[config.mk]
export PLATFORM = ihp-sg13g2
export DESIGN_NAME = sprite_rom_arbiter
export DESIGN_NICKNAME = d
export VERILOG_FILES = /design/src/rtl/sprite_rom_arbiter.sv
export SDC_FILE = /design/constraint.sdc
export NUM_CORES = 1
export LEC_CHECK = 0
export BUFFER_PORTS_ARGS = -buffer_cell sg13g2_buf_1
export CAP_MARGIN = 10
export CORE_AREA = 18 18 81 84
export CTS_BUF_LIST = sg13g2_buf_8
export CTS_CLUSTER_DIAMETER = 80
export DETAILED_ROUTE_END_ITERATION = 16
export DIE_AREA = 0 0 99 102
export GPL_ROUTABILITY_DRIVEN = 0
export PLACE_DENSITY = 0.43
export SYNTH_ARGS = -nofsm -noshare
export SYNTH_HDL_FRONTEND = slang
export SYNTH_SLANG_ARGS = --single-unit
export TNS_END_PERCENT = 1
[constraint.sdc]
create_clock -name vga_clk -period 0.8 [get_ports vga_clk]
set_input_delay 0.04 -clock vga_clk [delete_from_list [all_inputs] [get_ports vga_clk]]
set_output_delay 0.04 -clock vga_clk [all_outputs]
set_load 0.01 [all_outputs]
[src/rtl/sprite_rom_arbiter.sv]
// Round-robin valid/ready arbiter sharing one synchronous sprite ROM across NREQ requesters.
// Define SPRITE_ARB_FIXED_PRIO_EN for fixed priority (lowest index wins) instead of round-robin.
module sprite_rom_arbiter #(
    parameter int unsigned NREQ    = 2,
    parameter int unsigned ADDR_W  = 8,
    parameter int unsigned DATA_W  = 4,
    parameter int unsigned ROM_LAT = 1
) (
    input  logic                     vga_clk,
    input  logic                     reset,
    input  logic [NREQ-1:0]          req_valid,
    input  logic [NREQ*ADDR_W-1:0]   req_addr,
    output logic [NREQ-1:0]          req_ready,
    output logic [ADDR_W-1:0]        rom_address,
    input  logic [DATA_W-1:0]        rom_q,
    output logic [NREQ-1:0]          rsp_valid,
    output logic [DATA_W-1:0]        rsp_data
);

    localparam int unsigned    IDW     = (NREQ > 1) ? $clog2(NREQ) : 1;
    localparam logic [IDW-1:0] LAST_ID = IDW'(NREQ - 1);

    logic [IDW-1:0]     last_grant_q, last_grant_d;
    logic [IDW-1:0]     winner;
    logic [IDW-1:0]     cand;
    logic               found;
    logic               accept;
    logic [ROM_LAT-1:0] tag_valid_q;
    logic [IDW-1:0]     tag_id_q [ROM_LAT];

    // Searching in reverse order lets the last hit be the highest-priority candidate.
    always_comb begin
        winner = '0;
        found  = 1'b0;
        cand   = '0;
`ifdef SPRITE_ARB_FIXED_PRIO_EN
        for (int k = NREQ - 1; k >= 0; k--) begin
            cand = IDW'(k);
            if (req_valid[cand]) begin
                found  = 1'b1;
                winner = cand;
            end
        end
`else
        for (int k = NREQ; k >= 1; k--) begin
            cand = IDW'((int'(last_grant_q) + k) % int'(NREQ));
            if (req_valid[cand]) begin
                found  = 1'b1;
                winner = cand;
            end
        end
`endif
    end

    always_comb begin
        accept      = found && !reset;
        req_ready   = accept ? (NREQ'(1) << winner) : '0;
        rom_address = req_addr[winner*ADDR_W +: ADDR_W];
`ifdef SPRITE_ARB_FIXED_PRIO_EN
        last_grant_d = last_grant_q;
`else
        last_grant_d = accept ? winner : last_grant_q;
`endif
    end

    // Tags travel alongside the ROM read so each word returns to its originator.
    always_ff @(posedge vga_clk or posedge reset) begin
        if (reset) begin
            last_grant_q <= LAST_ID;
            tag_valid_q  <= '0;
            for (int i = 0; i < ROM_LAT; i++) begin
                tag_id_q[i] <= '0;
            end
            rsp_valid <= '0;
            rsp_data  <= '0;
        end else begin
            last_grant_q   <= last_grant_d;
            tag_valid_q[0] <= accept;
            tag_id_q[0]    <= winner;
            for (int i = 1; i < ROM_LAT; i++) begin
                tag_valid_q[i] <= tag_valid_q[i-1];
                tag_id_q[i]    <= tag_id_q[i-1];
            end
            rsp_valid <= tag_valid_q[ROM_LAT-1] ? (NREQ'(1) << tag_id_q[ROM_LAT-1]) : '0;
            rsp_data  <= rom_q;
        end
    end

endmodule
[Word level (Yosys, flattened, before mapping)]
Index checks and enable logic that the tools add are counted.
Word-level totals
  logic and storage cells: 24
  register bits after elaboration: 9
  output and inout bits: 16
Cells by class
  shift-type cells: 3
  mux-type cells: 10
  magnitude comparators: 2
  add/sub/neg operators: 2
  reduce and logical (&&, ||, !) cells: 2
Operators with widths (count)
  $shiftx 16x5->8: 1
  $mux 1: 8
  $lt 1x2->1 const B: 2
  $mux 2: 2
  $shl 1x1->2 const A: 2
  $add 1x1->1 const B: 2
  $logic_and 1x1->1: 1
  $logic_not 1->1: 1

[Depth between registers and ports, before layout]
Gate-level depths: netlist (run 1).
  depth after elaboration: 7
  gate-level depth with buffers: 3
  depth with buffers taken out: 3

[Least setup slack after synthesis (run 1)]
OpenSTA, ideal clock, no wires.
  path kind: register to output
  start point: register last_grant_q
  end point: output port rom_address[0]
  stages on the path, launching flop included: 4
  data arrival time: 0.597 ns
  path buffers: 0
  path slack: 0.163 ns
  data required time: 0.760 ns
  cells stage by stage: dfrbpq_1 nand2b_2 nand2_2 mux2_1
On the way
  word-level cells in the longest chain between the ends: 6
Ends and longest elaborated chain
  start, declared: RTL line 23  | logic [IDW-1:0] last_grant_q, last_grant_d;
  start signal, assigned: RTL line 77  | last_grant_q <= last_grant_d;
  $add 1x1->1: RTL line 46  | cand = IDW'((int'(last_grant_q) + k) % int'(NREQ));
  $mux 1 (implied by the code) (2 in a row): RTL line 47  | if (req_valid[cand]) begin
  $mux 1: RTL line 47
  $mux 1 (*): RTL line 47
  $shiftx 16x5->8 (*): RTL line 58  | rom_address = req_addr[winner*ADDR_W +: ADDR_W];
  end, declared: RTL line 14  | output logic [ADDR_W-1:0] rom_address,
Every way passes the cells marked *; elsewhere a longest branch is shown, timed or not. The select of a mux whose other input is x is not followed.

[Worst setup path in the final report (run 1)]
  start point: register last_grant_q
  end point: output port rom_address[7]
Same word-level chain as after synthesis.

==> results of run 1 <==
[worst max-delay path: stages (launching register included)]
cell,delay [ns]
dfrbpq_1,0.17
nand2b_2,0.11
nand2_2,0.06
buf_8,0.09
mux2_1,0.15
buf_2,0.09
[placed cells by master, fill, tap and decap left out]
cell type / count
nand2_1: 2
buf_1: 32
nor2b_1: 2
nand2_2: 1
mux2_1: 8
buf_8: 5
nor2_1: 2
a21oi_1: 1
and2_1: 1
dfrbpq_1: 9
nand2b_1: 1
inv_1: 3
nand2b_2: 1
buf_2: 9
o21ai_1: 1
dlygate4sd3_1: 3
[sequential cells by signal, summed over array words and instances (netlist names)]
| signal | flops |
|---|---|
| last_grant_q | 1 |
| tag_id_q | 1 |
| rsp_valid | 2 |
| tag_valid_q | 1 |
| rsp_data | 4 |
[layout make-up]
| class | instances | area, um2 | share of cell area (%) |
|---|---|---|---|
| Sequential cell | 9 | 441 | 37.0 |
| Timing Repair Buffer | 46 | 410 | 34.4 |
| Multi-Input combinational cell | 20 | 254 | 21.3 |
| Clock buffer | 3 | 70.8 | 5.94 |
| Inverter | 2 | 10.9 | 0.913 |
| Clock inverter | 1 | 5.44 | 0.457 |
[power by group]
group	total (mW)	internal, mW	switching, mW
Clock	0.389	0.279	0.110
Sequential	0.645	0.640	0.00532
Combinational	0.197	0.118	0.0788
Total	1.23	1.04	0.194
[Yosys cell counts, drive strengths merged]
cell,n,area [um2]
a21oi,1,9.07
and2,1,9.07
dfrbpq,9,441
inv,2,10.9
mux2,8,145
nand2,3,25.4
nand2b,2,23.6
nor2,2,14.5
nor2b,2,18.1
o21ai,1,9.07
[kinds of logic (layout without fill, tap and decap cells)]
kind of cell    after synthesis  in the layout
compound gates                2              2
simple gates                 10             10
flops                         9              9
mux                           8              8
buf+inv                       2             52
[worst paths after layout]
check | start | to | slack [ns] | cells past startpoint
max | last_grant_q$_DFFE_PP1P_ | rom_address[7] | -0.02 | 5
min | rom_q[3] | rsp_data[3]$_DFF_PP0_ | 0.004 | 1
max reg2reg | last_grant_q$_DFFE_PP1P_ | tag_id_q$_DFF_PP0_ | 0.23 | 4
min reg2reg | tag_id_q$_DFF_PP0_ | rsp_valid[0]$_DFF_PP0_ | 0.24 | 1
max in group asynchronous | reset | rsp_data[2]$_DFF_PP0_ | 0.42 | 3
min in group asynchronous | reset | last_grant_q$_DFFE_PP1P_ | 0.18 | 2
[through the flow]
step | setup slack [ns] | hold slack, ns | cell area [um2]
floorplan | 0.163 | 0.0722 | 706
global placement | 0.0935 | 0.125 | 1040
detailed placement | 0.0726 | 0.124 | 1040
CTS | -0.0330 | 0.00347 | 1190
global route | -0.0737 | 0.000324 | 1190
finish | -0.0192 | 0.00414 | 1190
[what timing repair did]
action | 4_1_cts | 5_1_grt
gates resized for setup | 9 | 0
hold buffers | 3 | 0
endpoints found under the hold margin | 3 | 0
setup endpoints to repair | 8 | 8
[per-layer routing]
layer   GRT usage, %  up-vias
Metal5             0        -
Metal4             0        0
Metal3          4.83        0
Metal2          6.21      132
Metal1             -      212
==> results.json, run 1 <==
{
  "max_slew.worst_pin.slew_ns": 0.109,
  "clk_pin_slew_ns": 0.02,
  "yosys.area_share.xor_xnor_pct": 0,
  "synth-simple-area-share_pct": 12.9,
  "max_clock_freq_mhz": 1220,
  "status": "finished with violations",
  "violations": "setup timing",
  "cts_setup_buffers": 0,
  "drtAntennaViolNets": 0,
  "synth_mux_area_share_pct": 20.6,
  "setup_tns_ns": -0.134,
  "hold_viol_final": 0,
  "slew_headroom_pct": 95.6,
  "synth_comb_area_leader": "multiplexers",
  "top_layer_used": "Metal3",
  "cts_root_buf": "buf_8",
  "synth_nets": 55,
  "antenna_found_initial": 0,
  "setup_ws_ns": -0.0192,
  "syn_area_um2": 706,
  "cts_max_level": 1,
  "wl_per_cell_um": 22.9,
  "clockBufferDepth": 2,
  "rsz0062_at_grt": "yes",
  "power_density_mw_per_mm2": 1030,
  "maxCapViolations": 0,
  "io_pins": 40,
  "area_delta_synth_final_pct": 68.9,
  "grt_pass1_wl_um": 2920,
  "drv_slew": 0,
  "wl_metal2_um": 947,
  "diodes": 0,
  "rows": 17,
  "ir_drop_v": 0.00348,
  "final_layout_size_suffix_gt1_share_pct": 19.8,
  "worst-setup-path-type": "reg2out",
  "dp.cells": 74,
  "coreArea_mm2": 0.00401,
  "nets": 106,
  "final_cells": 81,
  "netlist-cell-type-count": 12,
  "die_h_um": 102,
  "well_tap_count": 0,
  "first_global_vias": 415,
  "die-area_mm2": 0.0101,
  "dr_wl_metal4_um": 0,
  "grt_usage_pct": 2.73,
  "power.total_mw": 1.23,
  "hold_path_class": "in2reg",
  "cp_max_fo": 5,
  "cp.required_ns": 0.76,
  "finClkSkew_ns": 0.00154,
  "cts_num_sinks": 9,
  "ys_seq_elements": 9,
  "drc": 0,
  "routed_via_density": 4.25,
  "vias": 344,
  "die_w_um": 99,
  "end_kind": "output pin",
  "crit_arrival_ns": 0.78,
  "drv_fanout": 0,
  "yosys_warnings": 1,
  "grt_max_degree": 9,
  "cp-start-kind": "register",
  "fin_crit_ns": 0.819,
  "numCtsBuffers": 3,
  "detailed_place_hpwl_um": 1660,
  "p_leak_nw": 182,
  "synth_area_per_cell_um2": 22.8,
  "setup_viol": 8,
  "clk_latency_ns": 0.12,
  "routed_wl_um": 1860,
  "io_buffers": 39,
  "synth-compound-area-share_pct": 2.57,
  "postSynthCellCount": 31,
  "metal3_length_um": 910,
  "fillers": 277,
  "synth_seq_area_share_pct": 62.5,
  "grt_overflow": 0,
  "dr.pass1.iters": 2,
  "fin_crit_sh_pct": 102,
  "drt_iter0_markers": 17,
  "cts_tree": "done",
  "initial_core_util_pct": 17.6,
  "finish.utilization_pct": 29.7
}
Note: power is estimated with default switching activity, not from simulation.
==> inputs of run 2 (changes only) <==
--- a/config.mk
+++ b/config.mk
@@ -7,13 +7,16 @@
 export LEC_CHECK = 0
 export BUFFER_PORTS_ARGS = -buffer_cell sg13g2_buf_1
 export CAP_MARGIN = 10
+export CELL_PAD_IN_SITES_DETAIL_PLACEMENT = 1
+export CELL_PAD_IN_SITES_GLOBAL_PLACEMENT = 1
 export CORE_AREA = 18 18 81 84
 export CTS_BUF_LIST = sg13g2_buf_8
 export CTS_CLUSTER_DIAMETER = 80
 export DETAILED_ROUTE_END_ITERATION = 16
 export DIE_AREA = 0 0 99 102
 export GPL_ROUTABILITY_DRIVEN = 0
-export PLACE_DENSITY = 0.43
+export PLACE_DENSITY = 0.55
+export SKIP_LAST_GASP = 1
 export SYNTH_ARGS = -nofsm -noshare
 export SYNTH_HDL_FRONTEND = slang
 export SYNTH_SLANG_ARGS = --single-unit
==> constraint.sdc (replaced) <==
create_clock -name vga_clk -period 0.9 [get_ports vga_clk]
set_input_delay 0.045 -clock vga_clk [delete_from_list [all_inputs] [get_ports vga_clk]]
set_output_delay 0.045 -clock vga_clk [all_outputs]
set_load 0.01 [all_outputs]
==> run 2 against run 1 <==
  * The run now ends clean
  * Global-route usage grew 0.21 points
  * Non-clock buffer count unchanged
  * Final area is 3.7% lower
  * Via count decreased by 0.87%
  * Sequential power shrank 11%
  * First-iteration DRC count down 53%
  * Worst hold slack improved by 0.0014 ns
  * Count of clock-buffer cells in the layout unchanged
  * Clock skew decreased by 0.00073 ns
  * Combinational power shrank 17%
  * Cell count unchanged
  * Utilization fell by 1.1 points
  * Critical path type unchanged
  * Largest cell class unchanged
==> results.json, run 2 (same netlist as run 1, synthesis figures left out) <==
{
  "coreArea_mm2": 0.00401,
  "finish.utilization_pct": 28.6,
  "well_tap_count": 0,
  "antenna_found_initial": 0,
  "cp_top_family": "flip-flops",
  "clk_pin_slew_ns": 0.02,
  "setup_viol": 0,
  "cts_root_buf": "buf_8",
  "largest_register_ff_count": 4,
  "pre_cts_ws_ns": 0.0295,
  "rows": 17,
  "placed_area_mm2": 0.00100,
  "metal3_length_um": 1060,
  "grt_max_degree": 9,
  "fin_crit_ns": 0.848,
  "die_w_um": 99,
  "r2r_end": "tag_id_q$_DFF_PP0_",
  "crit_path_end": "rom_address[3]",
  "detailed_place_hpwl_um": 1750,
  "status": "completed",
  "reg2reg_from": "last_grant_q$_DFFE_PP1P_",
  "max_clock_freq_mhz": 1180,
  "cp.required_ns": 0.85,
  "wl_metal2_um": 921,
  "drc": 0,
  "path_cells": "nand2b_2, nand2_2, buf_8, mux2_1, buf_1",
  "routed_via_density": 4.21,
  "ir_drop_v": 0.00124,
  "setup_ws_ns": 0.0521,
  "hold_viol_final": 0,
  "first_global_vias": 400,
  "dr.pass1.iters": 3,
  "numCtsBuffers": 3,
  "grt_overflow": 0,
  "drtAntennaViolNets": 0,
  "reg_top3": "rsp_data (4), rsp_valid (2)",
  "drv_fanout": 0,
  "crit_arrival_ns": 0.80,
  "area_delta_synth_final_pct": 62.7,
  "largest_register": "rsp_data",
  "setup_tns_ns": 0,
  "wl_per_cell_um": 24.4,
  "drt_iter0_markers": 8,
  "p_leak_nw": 176,
  "vias": 341,
  "cts_max_level": 1,
  "clockBufferDepth": 2,
  "clk_latency_ns": 0.12,
  "nets": 106,
  "die-area_mm2": 0.0101,
  "final_layout_size_suffix_gt1_share_pct": 12.3,
  "cp_max_fo": 6,
  "fin_crit_sh_pct": 94.2,
  "fillers": 307,
  "rsz0062_at_grt": "yes",
  "grt_usage_pct": 2.94,
  "final_common_cell": "buf_1",
  "reg2reg_slack_ns": 0.32,
  "finClkSkew_ns": 0.000813,
  "startpoint": "last_grant_q$_DFFE_PP1P_",
  "worstSetupPathDepth": 5,
  "slowest_stage": "dfrbpq_2",
  "fin_area_mm2": 0.00115,
  "layout_common_cells": "buf_1 (41), mux2_1 (8), dfrbpq_1 (8)",
  "io_pins": 40,
  "drv_slew": 0,
  "dr_wl_metal4_um": 0,
  "slowest_delay_ns": 0.18,
  "worst-setup-path-type": "reg2out",
  "maxCapViolations": 0,
  "cts_num_sinks": 9,
  "end_kind": "output pin",
  "io_buffers": 39,
  "critPathBufInv": 2,
  "hold_path_class": "in2reg",
  "power.total_mw": 1.09,
  "grt_pass1_wl_um": 3000,
  "power_density_mw_per_mm2": 949,
  "routed_wl_um": 1980,
  "initial_core_util_pct": 17.6,
  "max_slew.worst_pin.slew_ns": 0.215,
  "slew_headroom_pct": 91.4,
  "cp-start-kind": "register",
  "diodes": 0,
  "die_h_um": 102,
  "rr_worst_depth": 4,
  "cts_tree": "done"
}
## run 2: changes by cell type in the layout (fill, tap and decap cells not counted)
cell and change:
buf_2 -6, dlygate4sd3_1 -2, dfrbpq_2 +1, buf_1 +9, buf_8 -1, dfrbpq_1 -1
## run 2: final cells by class
class | instances | area, um2 | share of cell area, %
clock buffers | 3 | 70.8 | 6.16
repair buffers | 46 | 365 | 31.8
clock inverters | 1 | 5.44 | 0.474
multi-input cells | 20 | 254 | 22.1
flip-flops and latches | 9 | 443 | 38.5
inverters | 2 | 10.9 | 0.948
## run 2: worst min-delay path by stage
stage	from	cells after the start	slack (ns)	to
3_5_place_dp	rom_q[2]	1	0.13	rsp_data[2]$_DFF_PP0_
2_1_floorplan	rom_q[0]	0	0.08	rsp_data[0]$_DFF_PP0_
3_3_place_gp	rom_q[2]	1	0.13	rsp_data[2]$_DFF_PP0_
6_report	rom_q[3]	1	0.006	rsp_data[3]$_DFF_PP0_
5_1_grt	rom_q[0]	1	0.002	rsp_data[0]$_DFF_PP0_
4_1_cts	rom_q[3]	1	0.002	rsp_data[3]$_DFF_PP0_
## run 2: per-stage QoR
stage | std cells | hold WS (ns)
2_1_floorplan | 31 | 0.0772
5_1_grt | 81 | 0.00185
3_3_place_gp | 72 | 0.129
3_5_place_dp | 72 | 0.134
6_report | 81 | 0.00552
4_1_cts | 78 | 0.00249
## run 2: worst register-to-register path, delay by kind of cell, from the launching register on
family	cells	stage delay, ns
buf+inv	2	0.13
flops	1	0.18
simple gates	2	0.16
## run 2: repair_timing
item | 4_1_cts | 5_1_grt
hold buffers | 0 | 1
hold endpoints to repair | 0 | 1
setup buffers | 2 | 2
setup endpoints to repair | 8 | 8
resized for setup | 0 | 4
## run 2: power by group
part	total [mW]	internal, mW	switching [mW]
Combinational	0.163	0.0930	0.0701
Sequential	0.577	0.571	0.00623
Clock	0.350	0.248	0.102
## run 2: per-layer routing
metal   share of wire, %  vias to the layer above  global-route usage, %
Metal2                47                      131                   6.54
Metal5                 0                        -                      0
Metal1                 -                      210                      -
Metal4                 0                        0                      0
Metal3                53                        0                   5.31
